This run uses the ASAP7 PDK with modified .lib files. The gates' delay, capacitance and power values were changed, so the results differ from those of the original ASAP7. The other PDK files (.lef, .gds, wire RC) are unchanged.

### config.mk
export PLATFORM = asap7
export DESIGN_NAME = arc4_encrypt
export DESIGN_NICKNAME = d
export VERILOG_FILES = /design/src/rtl/arc4_encrypt.sv
export SDC_FILE = /design/constraint.sdc
export NUM_CORES = 1
export LEC_CHECK = 0
export ABC_AREA = 0
export BC_NLDM_LIB_FILES = /design/modified/asap7sc7p5t_AO_RVT_FF_nldm_211120.lib /design/modified/asap7sc7p5t_INVBUF_RVT_FF_nldm_220122.lib /design/modified/asap7sc7p5t_OA_RVT_FF_nldm_211120.lib /design/modified/asap7sc7p5t_SIMPLE_RVT_FF_nldm_211120.lib /design/modified/asap7sc7p5t_SEQ_RVT_FF_nldm_220123.lib
export BUFFER_PORTS_ARGS = -buffer_cell BUFx2_ASAP7_75t_R
export CAP_MARGIN = 20
export CORE_AREA = 0.8 0.8 18.3 11.6
export CORNER = BC
export DETAILED_ROUTE_END_ITERATION = 8
export DIE_AREA = 0 0 19.1 12.4
export HOLD_SLACK_MARGIN = 3.0
export PLACE_DENSITY = 0.84
export SLEW_MARGIN = 20
export SYNTH_ARGS = -nofsm -noshare
export SYNTH_HDL_FRONTEND = slang
export SYNTH_SLANG_ARGS = --single-unit
### constraint.sdc
# times in ps, capacitances in fF
create_clock -name clk -period 485 [get_ports clk]
set_clock_uncertainty 10 [all_clocks]
set_input_delay 72.75 -clock clk [delete_from_list [all_inputs] [get_ports clk]]
set_output_delay 72.75 -clock clk [all_outputs]
set_load 2 [all_outputs]
### src/rtl/arc4_encrypt.sv
// ARC4 encryptor: len-prefixed pt memory -> len-prefixed ct memory via external 256x8 S memory; en/rdy start handshake,
// ~1795+8*len cycles en->rdy, en ignored while busy. Optional plaintext range flag pt_err under `ARC4_ENCRYPT_PT_CHECK_EN.
module arc4_encrypt #(
  parameter int KEY_BYTES = 3
) (
  input  logic                   clk,
  input  logic                   rst_n,
  input  logic                   en,
  output logic                   rdy,
  input  logic [8*KEY_BYTES-1:0] key,
  output logic [7:0]             s_addr,
  output logic [7:0]             s_wrdata,
  output logic                   s_wren,
  input  logic [7:0]             s_rddata,
  output logic [7:0]             pt_addr,
  input  logic [7:0]             pt_rddata,
  output logic [7:0]             ct_addr,
  output logic [7:0]             ct_wrdata,
  output logic                   ct_wren
`ifdef ARC4_ENCRYPT_PT_CHECK_EN
  ,
  output logic                   pt_err
`endif
);

  localparam int KW = (KEY_BYTES > 1) ? $clog2(KEY_BYTES) : 1;
  localparam logic [KW-1:0] KLAST = KW'(KEY_BYTES - 1);

  localparam logic [3:0] ST_IDLE     = 4'd0;
  localparam logic [3:0] ST_LEN_RD   = 4'd1;
  localparam logic [3:0] ST_LEN_WAIT = 4'd2;
  localparam logic [3:0] ST_INIT     = 4'd3;
  localparam logic [3:0] ST_RDI      = 4'd4;
  localparam logic [3:0] ST_GETI     = 4'd5;
  localparam logic [3:0] ST_RDJ      = 4'd6;
  localparam logic [3:0] ST_GETJ     = 4'd7;
  localparam logic [3:0] ST_WRI      = 4'd8;
  localparam logic [3:0] ST_WRJ      = 4'd9;
  localparam logic [3:0] ST_RDP      = 4'd10;
  localparam logic [3:0] ST_GETP     = 4'd11;
  localparam logic [3:0] ST_DONE     = 4'd12;

  logic [3:0]    state;
  logic          prga;
  logic [7:0]    i;
  logic [7:0]    j;
  logic [7:0]    si;
  logic [7:0]    sj;
  logic [7:0]    len;
  logic [7:0]    k;
  logic [7:0]    ptb;
  logic [KW-1:0] kidx;
  logic [7:0]    key_byte;
  logic [7:0]    j_next;

  always_comb begin
    key_byte = 8'h00;
    for (int n = 0; n < KEY_BYTES; n++) begin
      if (kidx == KW'(n)) key_byte = key[8*(KEY_BYTES-1-n) +: 8];
    end
  end

  // KSA and PRGA share the read/swap states; only the key term differs.
  assign j_next = j + s_rddata + (prga ? 8'h00 : key_byte);

  always_ff @(posedge clk or negedge rst_n) begin
    if (!rst_n) begin
      state     <= ST_IDLE;
      rdy       <= 1'b1;
      prga      <= 1'b0;
      i         <= 8'h00;
      j         <= 8'h00;
      si        <= 8'h00;
      sj        <= 8'h00;
      len       <= 8'h00;
      k         <= 8'h00;
      ptb       <= 8'h00;
      kidx      <= '0;
      s_addr    <= 8'h00;
      s_wrdata  <= 8'h00;
      s_wren    <= 1'b0;
      pt_addr   <= 8'h00;
      ct_addr   <= 8'h00;
      ct_wrdata <= 8'h00;
      ct_wren   <= 1'b0;
`ifdef ARC4_ENCRYPT_PT_CHECK_EN
      pt_err    <= 1'b0;
`endif
    end else begin
      s_wren  <= 1'b0;
      ct_wren <= 1'b0;
      case (state)
        ST_IDLE: begin
          if (en) begin
            rdy     <= 1'b0;
            pt_addr <= 8'h00;
            state   <= ST_LEN_RD;
`ifdef ARC4_ENCRYPT_PT_CHECK_EN
            pt_err  <= 1'b0;
`endif
          end
        end
        ST_LEN_RD: state <= ST_LEN_WAIT;
        ST_LEN_WAIT: begin
          len       <= pt_rddata;
          ct_addr   <= 8'h00;
          ct_wrdata <= pt_rddata;
          ct_wren   <= 1'b1;
          if (pt_rddata == 8'h00) begin
            state <= ST_DONE;
          end else begin
            s_addr   <= 8'h00;
            s_wrdata <= 8'h00;
            s_wren   <= 1'b1;
            state    <= ST_INIT;
          end
        end
        ST_INIT: begin
          if (s_addr == 8'hFF) begin
            prga   <= 1'b0;
            i      <= 8'h00;
            j      <= 8'h00;
            kidx   <= '0;
            s_addr <= 8'h00;
            state  <= ST_RDI;
          end else begin
            s_addr   <= s_addr + 8'd1;
            s_wrdata <= s_addr + 8'd1;
            s_wren   <= 1'b1;
          end
        end
        ST_RDI: state <= ST_GETI;
        ST_GETI: begin
          si     <= s_rddata;
          j      <= j_next;
          s_addr <= j_next;
          state  <= ST_RDJ;
        end
        ST_RDJ: state <= ST_GETJ;
        ST_GETJ: begin
          sj       <= s_rddata;
          s_addr   <= i;
          s_wrdata <= s_rddata;
          s_wren   <= 1'b1;
          if (prga) pt_addr <= k;
          state    <= ST_WRI;
        end
        ST_WRI: begin
          s_addr   <= j;
          s_wrdata <= si;
          s_wren   <= 1'b1;
          state    <= ST_WRJ;
        end
        ST_WRJ: begin
          if (prga) begin
            ptb    <= pt_rddata;
            s_addr <= si + sj;
            state  <= ST_RDP;
`ifdef ARC4_ENCRYPT_PT_CHECK_EN
            if (pt_rddata < 8'h20 || pt_rddata > 8'h7E) pt_err <= 1'b1;
`endif
          end else if (i == 8'hFF) begin
            // KSA finished: PRGA starts with i already stepped to 1.
            prga   <= 1'b1;
            i      <= 8'h01;
            j      <= 8'h00;
            k      <= 8'h01;
            s_addr <= 8'h01;
            state  <= ST_RDI;
          end else begin
            i      <= i + 8'd1;
            s_addr <= i + 8'd1;
            kidx   <= (kidx == KLAST) ? '0 : kidx + KW'(1);
            state  <= ST_RDI;
          end
        end
        ST_RDP: state <= ST_GETP;
        ST_GETP: begin
          ct_addr   <= k;
          ct_wrdata <= s_rddata ^ ptb;
          ct_wren   <= 1'b1;
          if (k == len) begin
            state <= ST_DONE;
          end else begin
            k      <= k + 8'd1;
            i      <= i + 8'd1;
            s_addr <= i + 8'd1;
            state  <= ST_RDI;
          end
        end
        ST_DONE: begin
          rdy   <= 1'b1;
          state <= ST_IDLE;
        end
        default: state <= ST_IDLE;
      endcase
    end
  end

endmodule

### asap7_excerpts/config.mk
# Some lines of asap7/config.mk
# The design's config.mk overrides what is set with ?=.
export DONT_USE_CELLS          = *x1p*_ASAP7* *xp*_ASAP7*
export DONT_USE_CELLS          += SDF* ICG*
export MIN_ROUTING_LAYER       ?= M2
export MIN_CLK_ROUTING_LAYER   ?= M4
export MAX_ROUTING_LAYER       ?= M7
### asap7_excerpts/tech.lef
# Some lines of asap7/lef/asap7_tech_1x_201209.lef
LAYER M1
  TYPE ROUTING ;
  DIRECTION VERTICAL ;
  PITCH 0.036 ;
  WIDTH 0.018 ;
END M1
LAYER M2
  TYPE ROUTING ;
  DIRECTION HORIZONTAL ;
  WIDTH 0.018 ;
  PITCH 0.045 0.036 ;
END M2
LAYER M3
  TYPE ROUTING ;
  DIRECTION VERTICAL ;
  PITCH 0.036 ;
  WIDTH 0.018 ;
END M3
LAYER M4
  TYPE ROUTING ;
  DIRECTION HORIZONTAL ;
  PITCH 0.048 ;
  WIDTH 0.024 ;
END M4
LAYER M5
  TYPE ROUTING ;
  DIRECTION VERTICAL ;
  PITCH 0.048 ;
  WIDTH 0.024 ;
END M5
LAYER M6
  TYPE ROUTING ;
  DIRECTION HORIZONTAL ;
  PITCH 0.064 ;
  WIDTH 0.032 ;
END M6
LAYER M7
  TYPE ROUTING ;
  DIRECTION VERTICAL ;
  PITCH 0.064 ;
  WIDTH 0.032 ;
  TYPE ROUTING ;
  DIRECTION VERTICAL ;
END M7
# Some lines of asap7/lef/asap7sc7p5t_28_R_1x_220121a.lef
SITE asap7sc7p5t
  CLASS CORE ;
  SIZE 0.054 BY 0.270 ;
END asap7sc7p5t
### asap7_excerpts/setRC.tcl
# Some lines of asap7/setRC.tcl
# kohm/um and fF/um, for estimates until the routed wires are extracted.
set_layer_rc -layer M2 -resistance 4.62311E-02 -capacitance 1.84542E-01
set_layer_rc -layer M3 -resistance 3.63251E-02 -capacitance 1.53955E-01
set_layer_rc -layer M4 -resistance 2.03083E-02 -capacitance 1.89434E-01
set_layer_rc -layer M5 -resistance 1.93005E-02 -capacitance 1.71593E-01
set_layer_rc -layer M6 -resistance 1.18619E-02 -capacitance 1.76146E-01
set_layer_rc -layer M7 -resistance 1.25311E-02 -capacitance 1.47030E-01
set_wire_rc -signal -resistance 3.23151E-02 -capacitance 1.73323E-01
set_wire_rc -clock -resistance 5.13971E-02 -capacitance 1.44549E-01
### asap7_excerpts/modified/cells.lib
/* modified .lib: these are not the original PDK's values */
/* Excerpt of the modified library that the flow read. It holds, for a selection of cell families,
   the type with the most total area after synthesis of run 1. It also covers part of the worst
   setup path after layout of run 1. Delay tables are given for some arcs of that path, cut to the
   rows and columns near its slews and loads. Where several tables fit an arc's edges, the slowest
   sets its delay; tables that set no delay on this path are left out. The other tables are samples,
   cut to their first index points. Units and nominal conditions, the same in each file, are given
   once. Other cells, attributes and tables are omitted. */
/* /design/modified/asap7sc7p5t_AO_RVT_FF_nldm_211120.lib (modified) */
library (asap7sc7p5t_AO_RVT_FF_nldm_211120) {
  delay_model : table_lookup;
  capacitive_load_unit (1,ff);
  leakage_power_unit : "1pW";
  time_unit : "1ps";
  voltage_unit : "1V";
  nom_voltage : 0.77;
  lu_table_template (delay_template_7x7_x1) {
    variable_1 : input_net_transition;
    variable_2 : total_output_net_capacitance;
  }
  power_lut_template (power_template_7x7_x1) {
    variable_1 : input_transition_time;
    variable_2 : total_output_net_capacitance;
  }
  cell (AO21x1_ASAP7_75t_R) {
    area : 0.08748;
    leakage_power () {
      value : 76.274;
    }
    pin (Y) {
      direction : output;
      function : "(A1 * A2) + (B)";
      max_capacitance : 46.08;
      internal_power () {
        related_pin : "B";
        when : "(!A1 * !A2)";
        rise_power (power_template_7x7_x1) {
          index_1 ("5, 10, 20");
          index_2 ("0.72, 1.44");
          values ( \
            "0.130791, 0.136944", \
            "0.124511, 0.129574", \
            "0.120834, 0.125424" \
          );
        }
      }
    }
    pin (A1) {
      direction : input;
      capacitance : 0.80601;
      rise_capacitance : 0.80601;
      fall_capacitance : 0.795076;
    }
    pin (A2) {
      direction : input;
      capacitance : 0.824425;
      rise_capacitance : 0.824425;
      fall_capacitance : 0.824201;
    }
    pin (B) {
      direction : input;
      capacitance : 0.824802;
      rise_capacitance : 0.814863;
      fall_capacitance : 0.824802;
    }
  }
  cell (AO22x1_ASAP7_75t_R) {
    area : 0.13122;
    pin (Y) {
      direction : output;
      function : "(A1 * A2) + (B1 * B2)";
      max_capacitance : 46.08;
      timing () {
        related_pin : "B2";
        timing_sense : positive_unate;
        timing_type : combinational;
        when : "(!A1 * A2 * B1)";
        cell_fall (delay_template_7x7_x1) {
          index_1 ("10, 20");
          index_2 ("0.72, 1.44");
          values ( \
            "21.6703, 24.4229", \
            "25.2347, 27.9455" \
          );
        }
      }
    }
    pin (A1) {
      direction : input;
      capacitance : 0.539657;
      rise_capacitance : 0.539657;
      fall_capacitance : 0.539353;
    }
    pin (A2) {
      direction : input;
      capacitance : 0.586421;
      rise_capacitance : 0.579221;
      fall_capacitance : 0.586421;
    }
    pin (B1) {
      direction : input;
      capacitance : 0.571332;
      rise_capacitance : 0.571332;
      fall_capacitance : 0.564582;
    }
    pin (B2) {
      direction : input;
      capacitance : 0.605968;
      rise_capacitance : 0.605968;
      fall_capacitance : 0.605218;
    }
  }
}
/* /design/modified/asap7sc7p5t_INVBUF_RVT_FF_nldm_220122.lib (modified) */
library (asap7sc7p5t_INVBUF_RVT_FF_nldm_211120) {
  lu_table_template (delay_template_7x7_x1) {
    variable_1 : input_net_transition;
    variable_2 : total_output_net_capacitance;
  }
  cell (BUFx2_ASAP7_75t_R) {
    area : 0.0729;
    leakage_power () {
      value : 96.5462;
    }
    pin (Y) {
      direction : output;
      function : "A";
      max_capacitance : 92.16;
      timing () {
        related_pin : "A";
        timing_sense : positive_unate;
        timing_type : combinational;
        cell_rise (delay_template_7x7_x1) {
          index_1 ("5, 10");
          index_2 ("1.44, 2.88");
          values ( \
            "14.5013, 17.1148", \
            "16.2437, 18.8505" \
          );
        }
      }
    }
    pin (A) {
      direction : input;
      capacitance : 0.634746;
      rise_capacitance : 0.634746;
      fall_capacitance : 0.634377;
    }
  }
  cell (INVx1_ASAP7_75t_R) {
    area : 0.04374;
    leakage_power () {
      value : 24.4622;
    }
    pin (Y) {
      direction : output;
      function : "!A";
      max_capacitance : 46.08;
      timing () {
        related_pin : "A";
        timing_sense : negative_unate;
        timing_type : combinational;
        cell_fall (delay_template_7x7_x1) {
          index_1 ("40, 80, 160");
          index_2 ("1.44, 2.88");
          values ( \
            "19.7854, 28.4153", \
            "25.118, 36.5119", \
            "31.3194, 46.6076" \
          );
        }
      }
    }
    pin (A) {
      direction : input;
      capacitance : 0.902505;
      rise_capacitance : 0.902455;
      fall_capacitance : 0.902505;
    }
  }
}
/* /design/modified/asap7sc7p5t_OA_RVT_FF_nldm_211120.lib (modified) */
library (asap7sc7p5t_OA_RVT_FF_nldm_211120) {
  lu_table_template (delay_template_7x7_x1) {
    variable_1 : input_net_transition;
    variable_2 : total_output_net_capacitance;
  }
  cell (OAI21x1_ASAP7_75t_R) {
    area : 0.11664;
    leakage_power () {
      value : 90.6589;
    }
    pin (Y) {
      direction : output;
      function : "(!A1 * !A2) + (!B)";
      max_capacitance : 46.08;
      timing () {
        related_pin : "A1";
        timing_sense : negative_unate;
        timing_type : combinational;
        cell_rise (delay_template_7x7_x1) {
          index_1 ("5, 10");
          index_2 ("0.72, 1.44, 2.88");
          values ( \
            "7.54786, 9.44464, 13.1145", \
            "9.03822, 10.9052, 14.5864" \
          );
        }
      }
    }
    pin (A1) {
      direction : input;
      capacitance : 1.37552;
      rise_capacitance : 1.37552;
      fall_capacitance : 1.35966;
    }
    pin (A2) {
      direction : input;
      capacitance : 1.1976;
      rise_capacitance : 1.19615;
      fall_capacitance : 1.1976;
    }
    pin (B) {
      direction : input;
      capacitance : 1.53057;
      rise_capacitance : 1.52988;
      fall_capacitance : 1.53057;
    }
  }
}
/* /design/modified/asap7sc7p5t_SIMPLE_RVT_FF_nldm_211120.lib (modified) */
library (asap7sc7p5t_SIMPLE_RVT_FF_nldm_250407) {
  lu_table_template (delay_template_7x7) {
    variable_1 : input_net_transition;
    variable_2 : total_output_net_capacitance;
  }
  power_lut_template (power_template_7x7) {
    variable_1 : input_transition_time;
    variable_2 : total_output_net_capacitance;
  }
  cell (AND2x2_ASAP7_75t_R) {
    area : 0.08748;
    cell_leakage_power : 77.6811;
    leakage_power () {
      value : 77.6811;
    }
    pin (Y) {
      direction : output;
      function : "(A * B)";
      max_capacitance : 92.16;
      timing () {
        related_pin : "A";
        timing_sense : positive_unate;
        timing_type : combinational;
        cell_rise (delay_template_7x7) {
          index_1 ("5, 10");
          index_2 ("1.44, 2.88");
          values ( \
            "14.5132, 16.9983", \
            "15.4819, 17.9646" \
          );
        }
      }
    }
    pin (A) {
      direction : input;
      capacitance : 0.803048;
      rise_capacitance : 0.803048;
      fall_capacitance : 0.787015;
    }
    pin (B) {
      direction : input;
      capacitance : 0.819356;
      rise_capacitance : 0.818117;
      fall_capacitance : 0.819356;
    }
  }
  cell (FAx1_ASAP7_75t_R) {
    area : 0.20412;
    cell_leakage_power : 110.527;
    leakage_power () {
      value : 110.527;
    }
    pin (CON) {
      direction : output;
      function : "(!A * !B) + (!A * !CI) + (!B * !CI)";
      max_capacitance : 46.08;
    }
    pin (SN) {
      direction : output;
      function : "(A * B * !CI) + (A * !B * CI) + (!A * B * CI) + (!A * !B * !CI)";
      max_capacitance : 46.08;
    }
    pin (A) {
      direction : input;
      capacitance : 2.51323;
      rise_capacitance : 2.51323;
      fall_capacitance : 2.51092;
    }
    pin (B) {
      direction : input;
      capacitance : 2.75764;
      rise_capacitance : 2.75361;
      fall_capacitance : 2.75764;
    }
    pin (CI) {
      direction : input;
      capacitance : 2.03109;
      rise_capacitance : 2.02832;
      fall_capacitance : 2.03109;
    }
  }
  cell (MAJx2_ASAP7_75t_R) {
    area : 0.13122;
    pin (Y) {
      direction : output;
      function : "(A * B) + (A * C) + (B * C)";
      max_capacitance : 92.16;
      timing () {
        related_pin : "C";
        timing_sense : positive_unate;
        timing_type : combinational;
        when : "(!A * B)";
        cell_fall (delay_template_7x7) {
          index_1 ("5, 10, 20, 40");
          index_2 ("1.44, 2.88, 5.76");
          values ( \
            "24.9327, 28.1905, 33.5616", \
            "26.6659, 29.9206, 35.2991", \
            "29.7921, 33.04, 38.4214", \
            "34.8353, 38.1697, 43.648" \
          );
        }
      }
    }
    pin (A) {
      direction : input;
      capacitance : 0.811909;
      rise_capacitance : 0.811909;
      fall_capacitance : 0.811533;
    }
    pin (B) {
      direction : input;
      capacitance : 1.53836;
      rise_capacitance : 1.52477;
      fall_capacitance : 1.53836;
    }
    pin (C) {
      direction : input;
      capacitance : 1.32478;
      rise_capacitance : 1.32165;
      fall_capacitance : 1.32478;
    }
  }
  cell (NAND2x1_ASAP7_75t_R) {
    area : 0.08748;
    cell_leakage_power : 57.688;
    leakage_power () {
      value : 57.688;
    }
    pin (Y) {
      direction : output;
      function : "(!A) + (!B)";
      max_capacitance : 46.08;
      timing () {
        related_pin : "A";
        timing_sense : negative_unate;
        timing_type : combinational;
        cell_rise (delay_template_7x7) {
          index_1 ("5, 10");
          index_2 ("0.72, 1.44");
          values ( \
            "9.92632, 12.4892", \
            "12.0243, 14.6025" \
          );
        }
      }
    }
    pin (A) {
      direction : input;
      capacitance : 1.06819;
      rise_capacitance : 1.06819;
      fall_capacitance : 1.03486;
    }
    pin (B) {
      direction : input;
      capacitance : 1.06974;
      rise_capacitance : 1.06815;
      fall_capacitance : 1.06974;
    }
  }
  cell (NOR2x1_ASAP7_75t_R) {
    area : 0.08748;
    cell_leakage_power : 38.5332;
    leakage_power () {
      value : 38.5332;
    }
    pin (Y) {
      direction : output;
      function : "(!A * !B)";
      max_capacitance : 46.08;
      timing () {
        related_pin : "B";
        timing_sense : negative_unate;
        timing_type : combinational;
        cell_rise (delay_template_7x7) {
          index_1 ("20, 40");
          index_2 ("0.72, 1.44, 2.88");
          values ( \
            "13.5869, 17.7347, 24.3889", \
            "17.1162, 22.5076, 31.1963" \
          );
        }
      }
    }
    pin (A) {
      direction : input;
      capacitance : 1.19838;
      rise_capacitance : 1.15803;
      fall_capacitance : 1.19838;
    }
    pin (B) {
      direction : input;
      capacitance : 1.21461;
      rise_capacitance : 1.21461;
      fall_capacitance : 1.21245;
    }
  }
  cell (OR3x1_ASAP7_75t_R) {
    area : 0.08748;
    cell_leakage_power : 74.9909;
    leakage_power () {
      value : 74.9909;
    }
    pin (Y) {
      direction : output;
      function : "(A) + (B) + (C)";
      max_capacitance : 46.08;
    }
    pin (A) {
      direction : input;
      capacitance : 0.804045;
      rise_capacitance : 0.804045;
      fall_capacitance : 0.802534;
    }
    pin (B) {
      direction : input;
      capacitance : 0.75422;
      rise_capacitance : 0.739796;
      fall_capacitance : 0.75422;
    }
    pin (C) {
      direction : input;
      capacitance : 0.79491;
      rise_capacitance : 0.77879;
      fall_capacitance : 0.79491;
    }
  }
  cell (OR4x1_ASAP7_75t_R) {
    area : 0.10206;
    pin (Y) {
      direction : output;
      function : "(A) + (B) + (C) + (D)";
      max_capacitance : 46.08;
      timing () {
        related_pin : "C";
        timing_sense : positive_unate;
        timing_type : combinational;
        cell_fall (delay_template_7x7) {
          index_1 ("10, 20");
          index_2 ("0.72, 1.44, 2.88");
          values ( \
            "25.3863, 28.198, 32.8135", \
            "27.118, 29.9262, 34.542" \
          );
        }
      }
    }
    pin (A) {
      direction : input;
      capacitance : 0.808024;
      rise_capacitance : 0.808024;
      fall_capacitance : 0.806117;
    }
    pin (B) {
      direction : input;
      capacitance : 0.754783;
      rise_capacitance : 0.740637;
      fall_capacitance : 0.754783;
    }
    pin (C) {
      direction : input;
      capacitance : 0.753171;
      rise_capacitance : 0.737589;
      fall_capacitance : 0.753171;
    }
    pin (D) {
      direction : input;
      capacitance : 0.775445;
      rise_capacitance : 0.758504;
      fall_capacitance : 0.775445;
    }
  }
  cell (TIEHIx1_ASAP7_75t_R) {
    area : 0.04374;
    cell_leakage_power : 1.13295;
    leakage_power () {
      value : 1.13295;
    }
    pin (H) {
      direction : output;
      function : "1";
    }
  }
  cell (XNOR2x2_ASAP7_75t_R) {
    area : 0.16038;
    cell_leakage_power : 109.599;
    leakage_power () {
      value : 109.599;
    }
    pin (Y) {
      direction : output;
      function : "(A * B) + (!A * !B)";
      max_capacitance : 92.16;
      timing () {
        related_pin : "B";
        timing_sense : non_unate;
        timing_type : combinational;
        cell_rise (delay_template_7x7) {
          index_1 ("40, 80, 160");
          index_2 ("1.44, 2.88, 5.76");
          values ( \
            "40.8566, 44.1665, 50.1117", \
            "48.4504, 51.7773, 57.7236", \
            "59.328, 62.6838, 68.6518" \
          );
        }
      }
      internal_power () {
        related_pin : "B";
        rise_power (power_template_7x7) {
          index_1 ("5, 10, 20");
          index_2 ("1.44, 2.88, 5.76");
          values ( \
            "1.12751, 1.1453, 1.1604", \
            "1.11674, 1.13347, 1.14949", \
            "1.11021, 1.12727, 1.14345" \
          );
        }
      }
    }
    pin (A) {
      direction : input;
      capacitance : 1.50431;
      rise_capacitance : 1.4954;
      fall_capacitance : 1.50431;
    }
    pin (B) {
      direction : input;
      capacitance : 1.40993;
      rise_capacitance : 1.40993;
      fall_capacitance : 1.27632;
    }
  }
}
/* /design/modified/asap7sc7p5t_SEQ_RVT_FF_nldm_220123.lib (modified) */
library (asap7sc7p5t_SEQ_RVT_FF_nldm_220123) {
  lu_table_template (delay_template_7x7) {
    variable_1 : input_net_transition;
    variable_2 : total_output_net_capacitance;
  }
  power_lut_template (passive_power_template_7x1) {
    variable_1 : input_transition_time;
  }
  cell (DFFASRHQNx1_ASAP7_75t_R) {
    area : 0.37908;
    leakage_power () {
      value : 141.097;
    }
    pin (QN) {
      direction : output;
      function : "IQN";
      max_capacitance : 46.08;
      timing () {
        related_pin : "CLK";
        timing_sense : non_unate;
        timing_type : rising_edge;
        cell_fall (delay_template_7x7) {
          index_1 ("20, 40");
          index_2 ("1.44, 2.88, 5.76");
          values ( \
            "55.5196, 63.3629, 75.3052", \
            "60.6617, 68.4935, 80.4455" \
          );
        }
      }
    }
    pin (CLK) {
      direction : input;
      capacitance : 0.709444;
      rise_capacitance : 0.709444;
      fall_capacitance : 0.709171;
      internal_power () {
        when : "(!D * !RESETN * !SETN * !QN)";
        rise_power (passive_power_template_7x1) {
          index_1 ("5, 10");
          values ( \
            "0.418125, 0.412075" \
          );
        }
      }
    }
    pin (D) {
      direction : input;
      capacitance : 0.879035;
      rise_capacitance : 0.879035;
      fall_capacitance : 0.874921;
    }
    pin (RESETN) {
      direction : input;
      capacitance : 1.1321;
      rise_capacitance : 1.1321;
      fall_capacitance : 1.12843;
    }
    pin (SETN) {
      direction : input;
      capacitance : 1.64189;
      rise_capacitance : 1.63858;
      fall_capacitance : 1.64189;
    }
    ff (IQN,IQNN) {
      clear : "!SETN";
      clocked_on : "CLK";
      next_state : "!D";
      preset : "!RESETN";
    }
  }
}
# results with the modified .lib
Word level (Yosys, flattened, before mapping)
Cells that the tools add are included.
{"block": "word_totals", "register_bits": 106, "input_bits": 43, "out_inout_bits": 43, "wordCells": 125}
{"block": "classes", "addsub": 7, "n_eq_ne": 26, "muxes": 48, "n_bitwise": 1, "reduce_logical": 25}
{"operator": "$mux W8", "count": 19}
{"operator": "$pmux W8 S2", "count": 4}
{"operator": "$pmux W8 S7", "count": 1}
{"operator": "$pmux W4 S12", "count": 1}
{"operator": "$pmux W8 S3", "count": 2}
{"operator": "$pmux W8 S4", "count": 1}
{"operator": "$add A8 B1 Y8 const B", "count": 3}
{"operator": "$add A8 B8 Y8", "count": 3}
{"operator": "$eq A4 B4 Y1 const B", "count": 5}
{"operator": "$mux W4", "count": 5}
{"operator": "$ne A2 B2 Y1 const B", "count": 9}
{"operator": "$eq A4 B3 Y1 const B", "count": 4}
{"operator": "$eq A8 B8 Y1 const B", "count": 2}
{"operator": "$reduce_and A4 Y1", "count": 4}
{"operator": "$reduce_bool A2 Y1", "count": 5}
{"operator": "$reduce_and A3 Y1", "count": 3}
{"operator": "$eq A4 B2 Y1 const B", "count": 2}
{"operator": "$eq A8 B8 Y1", "count": 1}
{"operator": "$logic_not A8 Y1", "count": 1}
{"operator": "$mux W2", "count": 4}
{"operator": "$reduce_and A2 Y1", "count": 4}
{"operator": "$xor A8 B8 Y8", "count": 1}
{"operator": "$mux W1", "count": 7}
{"operator": "$reduce_bool A7 Y1", "count": 1}
{"operator": "other kinds (12)", "count": 15}

Depth between registers and ports, before layout
Gate-level depths: netlist of run 1.
{"block": "depth", "ltp_word": 7, "mapped_depth": 15, "mapped_depth_nobuf": 14}

Worst setup path after synthesis of run 1
Ideal clock, no wire load.
{"block": "synth_timing", "path_type": "register -> register", "from": "reg sj[0]", "to": "reg s_addr[7]", "t_arrival_ps": 492.5, "slack_ps": -25.4, "stages_incl_launch_ff": 15, "path_cell_list": "DFFASRHQNx1 NOR2x1 FAx1 FAx1 INVx1 MAJx2 MAJx2 FAx1 INVx1 FAx1 XNOR2x2 XNOR2x2 AO222x2 OR4x1 AO22x1"}
{"block": "synth_between", "elab_chain_len": 3}
{"element": "start: declaration", "line_no": "48", "source": "logic [7:0] sj;"}
{"element": "start signal: assignment", "line_no": "141", "source": "sj <= s_rddata;"}
{"element": "$add A8 B8 Y8", "line_no": "157", "source": "s_addr <= si + sj;"}
{"element": "$mux W8", "line_no": "155", "source": "if (prga) begin"}
{"element": "$pmux W8 S7", "line_no": "92", "source": "case (state)"}
{"element": "end signal: assignment", "line_no": "149", "source": "s_addr <= j;"}
{"element": "end signal: assignment", "line_no": "157"}
{"element": "end signal: assignment", "line_no": "172", "source": "s_addr <= i + 8'd1;"}
{"element": "end: declaration", "line_no": "11", "source": "output logic [7:0] s_addr,"}
Every way passes these cells.
A chain may end at the register's enable or synchronous reset.

Worst setup path after layout of run 1
{"block": "layout_timing", "from": "reg si[0]", "to": "reg s_addr[7]"}
{"block": "layout_between", "elab_chain_len": 3}
{"element": "start: declaration", "line_no": "47", "source": "logic [7:0] si;"}
{"element": "start signal: assignment", "line_no": "134", "source": "si <= s_rddata;"}
{"element": "$add A8 B8 Y8", "line_no": "157"}
{"element": "$mux W8", "line_no": "155"}
{"element": "$pmux W8 S7", "line_no": "92"}
Every way passes these cells.

Use of the excerpt's cells after synthesis of run 1
{"cell": "DFFASRHQNx1", "count": 106, "area_um2": 40.182}
{"cell": "AO21x1", "count": 68, "area_um2": 5.949}
{"cell": "XNOR2x2", "count": 25, "area_um2": 4.010}
{"cell": "INVx1", "count": 87, "area_um2": 3.805}
{"cell": "NOR2x1", "count": 38, "area_um2": 3.324}
{"cell": "NAND2x1", "count": 32, "area_um2": 2.799}
{"cell": "OAI21x1", "count": 24, "area_um2": 2.799}
{"cell": "AND2x2", "count": 31, "area_um2": 2.712}
{"cell": "FAx1", "count": 12, "area_um2": 2.449}
{"cell": "BUFx2", "count": 26, "area_um2": 1.895}
{"cell": "OR3x1", "count": 20, "area_um2": 1.750}
{"cell": "AO22x1", "count": 11, "area_um2": 1.443}
{"cell": "OR4x1", "count": 11, "area_um2": 1.123}
{"cell": "MAJx2", "count": 8, "area_um2": 1.050}
{"cell": "TIEHIx1", "count": 1, "area_um2": 0.044}
{"cell": "other types (30)", "count": 186, "area_um2": 22.526}
{"cell": "total", "count": 686, "area_um2": 97.861}

Cell delays on the worst setup path of the routed design of run 1
Extracted parasitics: loads include the wires, and delays are computed at the effective capacitance, not at the whole load.
{"block": "layout_launch", "path_type": "register -> register", "launch_clock_arrival_ps": 61.8}
{"cell": "DFFASRHQNx1", "pins": "CLK -> QN", "edge_in_out": "rise -> fall", "input_wire_delay_ps": 0.0, "in_slew_ps": 30.7, "fanout": 2, "output_load_fF": 2.16, "arc_delay_ps": 62.1}
{"cell": "NOR2x1", "pins": "B -> Y", "edge_in_out": "fall -> rise", "input_wire_delay_ps": 0.1, "in_slew_ps": 29.1, "fanout": 1, "output_load_fF": 2.64, "arc_delay_ps": 26.1}
{"cell": "FAx1", "pins": "A -> CON", "edge_in_out": "rise -> fall", "input_wire_delay_ps": 0.2, "in_slew_ps": 35.0, "fanout": 2, "output_load_fF": 3.48, "arc_delay_ps": 36.5}
{"cell": "FAx1", "pins": "A -> CON", "edge_in_out": "fall -> rise", "input_wire_delay_ps": 0.3, "in_slew_ps": 55.6, "fanout": 2, "output_load_fF": 1.78, "arc_delay_ps": 39.0}
{"cell": "INVx1", "pins": "A -> Y", "edge_in_out": "rise -> fall", "input_wire_delay_ps": 0.0, "in_slew_ps": 54.8, "fanout": 1, "output_load_fF": 1.46, "arc_delay_ps": 21.9}
{"cell": "MAJx2", "pins": "C -> Y", "edge_in_out": "fall -> fall", "input_wire_delay_ps": 0.1, "in_slew_ps": 28.2, "fanout": 1, "output_load_fF": 1.48, "arc_delay_ps": 31.9}
{"cell": "MAJx2", "pins": "C -> Y", "edge_in_out": "fall -> fall", "input_wire_delay_ps": 0.1, "in_slew_ps": 12.9, "fanout": 1, "output_load_fF": 2.24, "arc_delay_ps": 29.3}
{"cell": "FAx1", "pins": "CI -> CON", "edge_in_out": "fall -> rise", "input_wire_delay_ps": 0.2, "in_slew_ps": 15.3, "fanout": 1, "output_load_fF": 1.59, "arc_delay_ps": 27.1}
{"cell": "INVx1", "pins": "A -> Y", "edge_in_out": "rise -> fall", "input_wire_delay_ps": 0.2, "in_slew_ps": 50.2, "fanout": 1, "output_load_fF": 2.35, "arc_delay_ps": 26.9}
{"cell": "FAx1", "pins": "CI -> CON", "edge_in_out": "fall -> rise", "input_wire_delay_ps": 0.2, "in_slew_ps": 35.0, "fanout": 1, "output_load_fF": 1.61, "arc_delay_ps": 34.8}
{"cell": "XNOR2x2", "pins": "B -> Y", "edge_in_out": "rise -> rise", "input_wire_delay_ps": 0.2, "in_slew_ps": 50.9, "fanout": 1, "output_load_fF": 1.49, "arc_delay_ps": 43.0}
{"cell": "XNOR2x2", "pins": "B -> Y", "edge_in_out": "rise -> fall", "input_wire_delay_ps": 0.1, "in_slew_ps": 14.5, "fanout": 1, "output_load_fF": 0.95, "arc_delay_ps": 37.6}
{"cell": "AO222x2", "pins": "B2 -> Y", "edge_in_out": "fall -> fall", "input_wire_delay_ps": 0.1, "in_slew_ps": 11.3, "fanout": 1, "output_load_fF": 0.94, "arc_delay_ps": 36.0}
{"cell": "OR4x1", "pins": "C -> Y", "edge_in_out": "fall -> fall", "input_wire_delay_ps": 0.1, "in_slew_ps": 12.4, "fanout": 1, "output_load_fF": 0.66, "arc_delay_ps": 25.5}
{"cell": "AO22x1", "pins": "B2 -> Y", "edge_in_out": "fall -> fall", "input_wire_delay_ps": 0.0, "in_slew_ps": 10.0, "fanout": 1, "output_load_fF": 1.08, "arc_delay_ps": 23.0}
{"block": "layout_path_end", "t_arrival_ps": 564.7, "t_required_ps": 534.1, "slack_ps": -30.6}

# results with the modified .lib
==> results.json, run 1 <==
{
  "ys.flop_type": "DFFASRHQNx1",
  "wl_m3_um": 884,
  "cts.sinks": 106,
  "hp-class": "primary input to asynchronous set/reset pin",
  "yosys.area_share.simple": 0.177,
  "crit_required_ps": 534,
  "final_util": 0.617,
  "drt_iter0_drc": 292,
  "endpoint_kind": "flip-flop",
  "grt_pass1_wl_um": 3370,
  "crit_path_max_incr_delay_ps": 62,
  "async_flop_share": 1.00,
  "place_area_sq_um": 111,
  "cts.htree.levels": 3,
  "wl_per_cell_um": 2.25,
  "dpl.hpwl_um": 1740,
  "overflow": 0,
  "cts_root_buffer": "BUFx4",
  "initial_core_util": 0.533,
  "vias": 7393,
  "syn-cell-area_sq_um": 97.9,
  "vias_per_cell": 7.64,
  "core_area_sq_um": 184,
  "crit_buf_inv": 2,
  "rsz0062_at_grt": "yes",
  "yosysSeqAreaShare": 0.411,
  "fmax_ghz": 1.94,
  "outcome": "finished, violations left",
  "fill_cells": 939,
  "syn_area_per_cell_sq_um": 0.143,
  "crit_type": "flip-flop to flip-flop",
  "gp_congestion": 0.573,
  "crit_family": "adder cells",
  "multi_input_area_sq_um": 50.4,
  "stdcell_count": 968,
  "wl_m2_um": 796,
  "grt_pass1_vias": 6430,
  "peakVddDrop_uv": 5070,
  "synth_warnings": 1,
  "crit_chain": "NOR2x1, FAx1, FAx1, INVx1, MAJx2, MAJx2, FAx1, INVx1, FAx1, XNOR2x2, XNOR2x2, AO222x2, OR4x1, AO22x1",
  "fp.dieW_um": 19.1,
  "first_pass_iters": 4,
  "grt_max_degree": 31,
  "drive_gt1_frac": 0.326,
  "rows": 39,
  "final_hold_viol_count": 0,
  "synth_compound_area_frac": 0.232,
  "pre_cts_ws_ps": -26.6,
  "drv_slew": 0,
  "dp.cells": 947,
  "port_buffers": 85,
  "ant_nets": 0,
  "antenna_cells": 0,
  "ys_seq_elements": 106,
  "grtUsageTotal": 0.114,
  "p_leak_uw": 0.0526,
  "maxCapViolCount": 0,
  "worst_pin_slew_ps": 166,
  "wl_m4_um": 459,
  "fp.dieH_um": 12.4,
  "design_area_sq_um": 113,
  "min_period_ps": 516,
  "postSynthCellCount": 686,
  "slowest_stage": "DFFASRHQNx1",
  "relSlewSlack": 0.482,
  "num_io_pins": 86,
  "arrival_ps": 565,
  "setup_slack_ps": -30.6,
  "cts_tree": "done",
  "ys_types": 45,
  "power.density_nw_per_um2": 21600,
  "regArea_sq_um": 40.2,
  "finalCritPeriodShare": 1.06,
  "path_clk_slew_ps": 31,
  "drc_errors": 0,
  "crit_top_cell": "FAx1",
  "cts_buffer_depth": 2,
  "violations": "setup timing",
  "cp-start-kind": "flip-flop",
  "dieArea_sq_um": 237,
  "routed_wl_um": 2180,
  "insertion_delay_ps": 64,
  "layout.nets": 940,
  "cts.hold.buffers_added": 0,
  "numCtsBuffers": 9,
  "areaGrowthSynthToFinish_pct": 15.9,
  "setup_viol": 1,
  "crit_fanout": 2,
  "synth_comb_area_leader": "compound AO/OA/AOI/OAI gates",
  "synth_xor_area_frac": 0.0706,
  "yosys.area_share.adder": 0.0358
}
-- path summary, 6_finish.rpt --
check	start	endpoint	slack [ps]	cells after the start
max	si[0]	s_addr[7]	-31	14
min	rst_n	sj[4]	5	1
max reg2reg	si[0]	s_addr[7]	-31	14
min reg2reg	ct_addr[1]	ct_addr[1]	39	1
max in group asynchronous	rst_n	ct_wrdata[0]	341	3
min in group clk	pt_rddata[3]	ptb[3]	13	2
-- synth_stat cells (all sizes together) (2+ instances only) --
cell type	count	area, sq um
OA22	5	0.729
AO21	68	5.95
OA222	2	0.350
AOI22	2	0.292
NOR2	38	3.32
BUF	39	3.18
AO221	7	1.02
AND5	4	0.467
INV	90	4.04
DFFASRHQN	106	40.2
OR2	12	1.05
AND3	21	1.84
XNOR2	26	4.18
OR4	12	1.24
OAI21	24	2.80
AND2	31	2.71
OR5	5	0.598
OAI22	13	1.90
AOI21	15	1.75
OA21	22	2.25
OA211	15	1.75
AOI211	4	0.700
NAND2	34	3.09
AND4	9	0.919
FA	12	2.45
MAJ	8	1.05
OR3	20	1.75
AO32	7	0.816
AO222	3	0.525
AO22	11	1.44
XOR2	17	2.73
-- where the power goes --
group          internal, uW  switching [uW]
registers               552             137
clock network           105             150
logic                   700             800
total                  1360            1090
-- logic make-up after synthesis --
| group | after synthesis |
|---|---|
| compound gates | 200 |
| xor+xnor | 43 |
| fa+ha+maj | 20 |
| buf+inv | 129 |
| flops | 106 |
| other cells | 1 |
| simple gates | 187 |
-- placed cells by master (no fill, tap or decap), types with 3 or more instances in the layout --
cell,Yosys,layout
OA211x2,15,15
TIEHIx1,1,106
INVx1,87,85
XNOR2x2,25,25
AO22x1,11,11
AO21x1,68,68
OA21x2,22,22
NAND2x1,32,32
NOR2x1,38,38
OR2x2,12,12
BUFx3,9,33
AO32x1,7,7
AOI211x1,4,4
INVx4,0,3
OA22x2,5,5
AND2x2,31,31
AOI21x1,15,15
AND4x1,9,9
OR3x1,20,20
BUFx4,0,9
AO222x2,3,3
INVx2,1,3
OAI22x1,13,13
MAJx2,8,8
OAI21x1,24,24
BUFx6f,1,6
AND5x1,4,4
BUFx2,26,84
AO221x1,7,7
OR4x1,11,11
XOR2x2,17,17
OR5x1,4,4
FAx1,12,12
DFFASRHQNx1,106,106
AND3x1,21,21
-- final cells by class --
cell class,instances,share of cell area
Inverter,90,0.0359
Multi-Input combinational cell,450,0.445
Tie cell,106,0.0409
Tap cell,78,0.0201
Sequential cell,106,0.354
Clock buffer,12,0.0135
Clock inverter,4,0.00334
Timing Repair Buffer,122,0.0874
-- per-stage QoR --
step | TNS (ps) | power [uW] | hold WS [ps]
6_report | -30.6 | 2440 | 4.64
2_1_floorplan | -31.9 | 1950 | 30.8
4_1_cts | -28.4 | 2430 | 4.95
3_3_place_gp | -21.0 | 2150 | 38.9
5_1_grt | -50.7 | 2520 | 4.27
3_5_place_dp | -30.1 | 2170 | 38.3
-- routing by layer --
metal  share of wire  global-route usage  vias to the layer above
M7                 0                   0                        -
M6                 0                   0                        0
M5             0.017              0.0188                        2
M4              0.21              0.0603                       62
M3              0.41               0.185                      755
M2              0.37               0.306                     3963
M1                 -                   -                     2611
-- what timing repair did --
item                                    in CTS  in global routing
pin swaps                                    2                  2
hold endpoints to repair                     0                  0
setup buffers                                2                  3
gates resized for setup                      2                  0
endpoints found under the setup margin       3                  4
-- worst register-to-register path, stage delays in order (launching register included) --
cell	delay, ps
DFFASRHQNx1	62
NOR2x1	26
FAx1	37
FAx1	39
INVx1	22
MAJx2	32
MAJx2	29
FAx1	27
INVx1	27
FAx1	35
XNOR2x2	43
XNOR2x2	38
AO222x2	36
OR4x1	26
AO22x1	23
Power figures use the tool's default switching activity.
==> run 2: changes to the inputs <==
==> constraint.sdc (replaced) <==
# times in ps, capacitances in fF
create_clock -name clk -period 485 [get_ports clk]
set_clock_uncertainty 10 [all_clocks]
set_input_delay 24.25 -clock clk [delete_from_list [all_inputs] [get_ports clk]]
set_output_delay 24.25 -clock clk [all_outputs]
set_load 2 [all_outputs]
# results with the modified .lib
==> run 2 against run 1 <==
- the flow still finishes with violations (setup timing)
- non-clock buffer count grew 60
- sequential power is essentially flat
- combinational power is essentially flat
- hold slack gained 0.46 ps
- largest cell class unchanged
==> results.json, run 2 (synthesis results as in run 1) <==
{
  "outcome": "finished, violations left",
  "violations": "setup timing",
  "wl_m3_um": 925,
  "power.combinational.fraction": 0.624,
  "r2r_end": "s_addr[7]",
  "power_frac_seq": 0.284,
  "cp-start-kind": "flip-flop",
  "wl_per_cell_um": 2.18,
  "min_period_ps": 512,
  "grt_max_degree": 55,
  "drive_gt1_frac": 0.368,
  "vias_per_cell": 7.35,
  "antenna_cells": 0,
  "cts_root_buffer": "BUFx4",
  "vias": 7552,
  "fill_cells": 971,
  "power_frac_clock": 0.092,
  "wl_m4_um": 426,
  "rows": 39,
  "drv_slew": 0,
  "dpl.hpwl_um": 1670,
  "drt_iter0_drc": 250,
  "grt_pass1_wl_um": 3510,
  "hp-class": "primary input to flip-flop",
  "areaGrowthSynthToFinish_pct": 20.2,
  "r2r-start": "si[0]",
  "r2r_slack_ps": -27,
  "port_buffers": 85,
  "rsz0062_at_grt": "yes",
  "grt_pass1_vias": 6642,
  "numCtsBuffers": 9,
  "dieArea_sq_um": 237,
  "setup_slack_ps": -27.2,
  "setup_viol": 1,
  "final_common_cell": "BUFx2",
  "cts_buffer_depth": 2,
  "power.density_nw_per_um2": 20600,
  "first_pass_iters": 4,
  "worst-r2r-cell-count": 14,
  "num_io_pins": 86,
  "ant_nets": 0,
  "path_clk_slew_ps": 33,
  "worst_pin_slew_ps": 165,
  "holdWs_ps": 5.09,
  "drc_errors": 0,
  "p_total_uw": 2430,
  "cts_tree": "done",
  "endpoint_kind": "flip-flop",
  "cts.htree.levels": 3,
  "crit_type": "flip-flop to flip-flop",
  "worstSetupStartpoint": "si[0]",
  "crit_required_ps": 535,
  "wl_m2_um": 856,
  "fp.dieH_um": 12.4,
  "fmax_ghz": 1.95,
  "finalCritPeriodShare": 1.06,
  "routed_wl_um": 2240,
  "gp_congestion": 0.568,
  "core_area_sq_um": 184,
  "crit_fanout": 2,
  "insertion_delay_ps": 63,
  "switching_share": 0.448,
  "relSlewSlack": 0.486,
  "grtUsageTotal": 0.119,
  "maxCapViolCount": 0,
  "initial_core_util": 0.533,
  "crit_end": "s_addr[7]",
  "fp.dieW_um": 19.1,
  "final_hold_viol_count": 0,
  "cts.sinks": 106,
  "p_leak_uw": 0.0556,
  "layout_common_cells": "144 x BUFx2, 106 x DFFASRHQNx1, 106 x TIEHIx1",
  "power.net_switching_uw": 1090,
  "p_int_uw": 1340,
  "peakVddDrop_uv": 5620,
  "overflow": 0,
  "layout.nets": 1000,
  "arrival_ps": 562
}
## run 2: timing repair
action	in CTS	in global routing
setup endpoints to repair	2	3
endpoints found under the hold margin	103	0
hold buffers	60	0
resized for setup	2	0
setup buffers	4	1
pin swaps	5	3
## run 2: worst min path at each step
| stage | slack [ps] | end | start | depth (start not counted) |
|---|---|---|---|---|
| 4_1_cts | 3 | sj[3] | s_rddata[3] | 4 |
| 2_1_floorplan | -18 | rdy | rst_n | 0 |
| 3_3_place_gp | 37 | ptb[5] | pt_rddata[5] | 2 |
| 5_1_grt | 4 | ct_wrdata[0] | s_rddata[0] | 4 |
| 3_5_place_dp | 37 | ptb[5] | pt_rddata[5] | 2 |
| 6_report | 5 | ct_wrdata[0] | s_rddata[0] | 4 |
## run 2: power groups by stage
stage	combinational (uW)	sequential (uW)	clock, uW
after floorplan	1280	667	0
after global placement	1450	698	0
after detailed placement	1470	699	0
after CTS	1500	689	224
after global routing	1570	698	232
final	1510	690	224
## run 2: layout make-up
class | count | area, sq um | area share
multi-input combinational | 450 | 50.4 | 0.429
sequential | 106 | 40.2 | 0.342
timing repair buffer | 182 | 14.5 | 0.123
tie | 106 | 4.64 | 0.0394
inverter | 90 | 4.07 | 0.0346
tap | 78 | 2.27 | 0.0193
clock buffer | 10 | 1.06 | 0.00905
clock inverter | 5 | 0.481 | 0.00409
## run 2: critical path, cell delays in order, from the launching register on
cell and delay (ps):
DFFASRHQNx1 62, NOR2x1 23, FAx1 39, FAx1 39, INVx1 22, MAJx2 32, MAJx2 29, FAx1 23
INVx1 29, FAx1 36, XNOR2x2 41, XNOR2x2 37, AO222x2 36, OR4x1 26, AO22x1 23
## run 2: metrics by stage
step	worst slack, ps	setup TNS [ps]	instance area [sq um]	instances	utilization
final	-27.2	-27.2	118	1027	0.641
after global routing	-46.7	-62.0	118	1027	0.641
after CTS	-31.7	-32.8	117	1024	0.637
after detailed placement	-29.8	-29.8	111	945	0.602
after global placement	-21.5	-21.5	111	945	0.602
after floorplan	-24.8	-31.9	102	791	-
## run 2: per-layer routing
layer	up-vias	part of all wire	track usage
M3	712	0.41	0.199
M4	38	0.19	0.0575
M6	0	0	0
M7	-	0	0
M2	4072	0.38	0.318
M5	0	0.013	0.0166
M1	2730	-	-
==> run 3: changes to the inputs <==
Settings changed: CELL_PAD_IN_SITES_DETAIL_PLACEMENT set to 1, CELL_PAD_IN_SITES_GLOBAL_PLACEMENT set to 1, CORE_AREA 0.8 0.8 18.3 11.6 to 0.8 0.8 20.4 12.8, DIE_AREA 0 0 19.1 12.4 to 0 0 21.2 13.6.
# results with the modified .lib
==> run 3 against run 2 <==
- the run still ends with setup timing unresolved
- utilization fell by 13 points
- sequential share of layout area fell by 0.29 points
- hold slack got worse by 0.16 ps
- clock-buffer cell count rose by 1
- non-clock buffer count rose by 9
- first-iteration DRC count fell by 4.4%
- critical path depth did not move
==> results.json, run 3 (synthesis results as in run 1) <==
{
  "grt_max_degree": 49,
  "crit_fanout": 2,
  "design_area_sq_um": 119,
  "overflow": 0,
  "cts_root_buffer": "BUFx4",
  "numCtsBuffers": 9,
  "arrival_ps": 566,
  "drt_iter0_drc": 239,
  "fp.dieH_um": 13.6,
  "holdWs_ps": 4.93,
  "final_hold_viol_count": 0,
  "violations": "setup timing",
  "drive_gt1_frac": 0.375,
  "vias_per_cell": 7.43,
  "power.density_nw_per_um2": 21000,
  "wl_m3_um": 1090,
  "cts.htree.levels": 3,
  "routed_wl_um": 2590,
  "rows": 44,
  "outcome": "finished, violations left",
  "layout.nets": 1009,
  "dieArea_sq_um": 288,
  "gp_congestion": 0.583,
  "core_area_sq_um": 232,
  "wl_m2_um": 1090,
  "vias": 7777,
  "initial_core_util": 0.421,
  "drc_errors": 0,
  "cts_tree": "done",
  "tns_ps": -29.9,
  "first_pass_iters": 4,
  "setup_viol": 1,
  "crit_type": "flip-flop to flip-flop",
  "layout_common_cells": "144 x BUFx2, 106 x DFFASRHQNx1, 106 x TIEHIx1",
  "hp-class": "primary input to flip-flop",
  "num_io_pins": 86,
  "grtUsageTotal": 0.111,
  "relSlewSlack": 0.637,
  "peakVddDrop_uv": 4830,
  "path_clk_slew_ps": 30,
  "crit_required_ps": 536,
  "ant_nets": 0,
  "worst_pin_slew_ps": 116,
  "place_area_sq_um": 111,
  "final_common_cell": "BUFx2",
  "fmax_ghz": 1.94,
  "min_period_ps": 515,
  "rsz0062_at_grt": "yes",
  "fill_cells": 1631,
  "wl_m4_um": 376,
  "antenna_cells": 0,
  "cp-start-kind": "flip-flop",
  "dpl.hpwl_um": 1900,
  "cts_buffer_depth": 2,
  "port_buffers": 85,
  "grt_pass1_wl_um": 3930,
  "setup_slack_ps": -29.9,
  "cts.sinks": 106,
  "finalCritPeriodShare": 1.06,
  "p_leak_uw": 0.0563,
  "maxCapViolCount": 0,
  "fp.dieW_um": 21.2,
  "insertion_delay_ps": 64,
  "grt_pass1_vias": 6884,
  "wl_per_cell_um": 2.47,
  "areaGrowthSynthToFinish_pct": 21.2,
  "drv_slew": 0,
  "endpoint_kind": "flip-flop"
}
-- run 3: cell count changes in the layout (fill, tap and decap cells not counted), sizes merged --
| cell | change |
|---|---|
| INV | -1 |
| BUF | +10 |
-- run 3: metrics by stage --
| stage | instances | setup slack, ps | total power [uW] | utilization |
|---|---|---|---|---|
| 5_1_grt | 1046 | -50.4 | 2560 | 0.511 |
| 2_1_floorplan | 791 | -24.8 | 1950 | - |
| 4_1_cts | 1036 | -30.9 | 2450 | 0.505 |
| 3_3_place_gp | 959 | -28.4 | 2180 | 0.479 |
| 6_report | 1046 | -29.9 | 2490 | 0.511 |
| 3_5_place_dp | 959 | -34.4 | 2190 | 0.479 |
-- run 3: path summary, 6_finish.rpt --
check	from	to	slack, ps	depth (start not counted)
min	s_rddata[2]	si[2]	5	4
min reg2reg	ct_addr[0]	ct_addr[0]	38	1
max reg2reg	si[1]	s_addr[7]	-30	14
max	si[1]	s_addr[7]	-30	14
max in group asynchronous	rst_n	ct_addr[6]	370	7
min in group asynchronous	rst_n	rdy	9	6
-- run 3: timing repair --
item,in CTS,in global routing
pin swaps,2,3
hold endpoints to repair,101,1
hold buffers,59,1
setup buffers,3,7
resized for setup,1,2
endpoints found under the setup margin,5,7
-- run 3: power by group --
part           leakage (uW)  switching, uW  internal, uW
Clock               0.00135            144          89.9
Combinational        0.0464            824           737
Sequential          0.00854            140           552
Total                0.0563           1110          1380
-- run 3: final cells by class --
cell class	instances	area [sq um]	share of cell area
multi-input combinational	450	50.4	0.425
sequential	106	40.2	0.339
timing repair buffer	191	15.1	0.128
tie	106	4.64	0.0391
inverter	90	4.07	0.0343
tap	88	2.57	0.0216
clock buffer	11	1.33	0.0112
clock inverter	4	0.306	0.00258
-- run 3: critical path: stages, from the launching register on --
cell,delay [ps]
DFFASRHQNx1,65
INVx2,23
FAx1,39
FAx1,40
INVx1,22
MAJx2,32
MAJx2,29
FAx1,25
INVx1,28
FAx1,35
XNOR2x2,43
XNOR2x2,37
AO222x2,36
OR4x1,26
AO22x1,23
-- run 3: metal layers --
metal / vias up / track usage / share of wire
M3: 597 / 0.186 / 0.42
M6: 0 / 0 / 0
M1: 2748 / - / -
M7: - / 0 / 0
M4: 45 / 0.0421 / 0.15
M2: 4387 / 0.300 / 0.42
M5: 0 / 0.0167 / 0.015
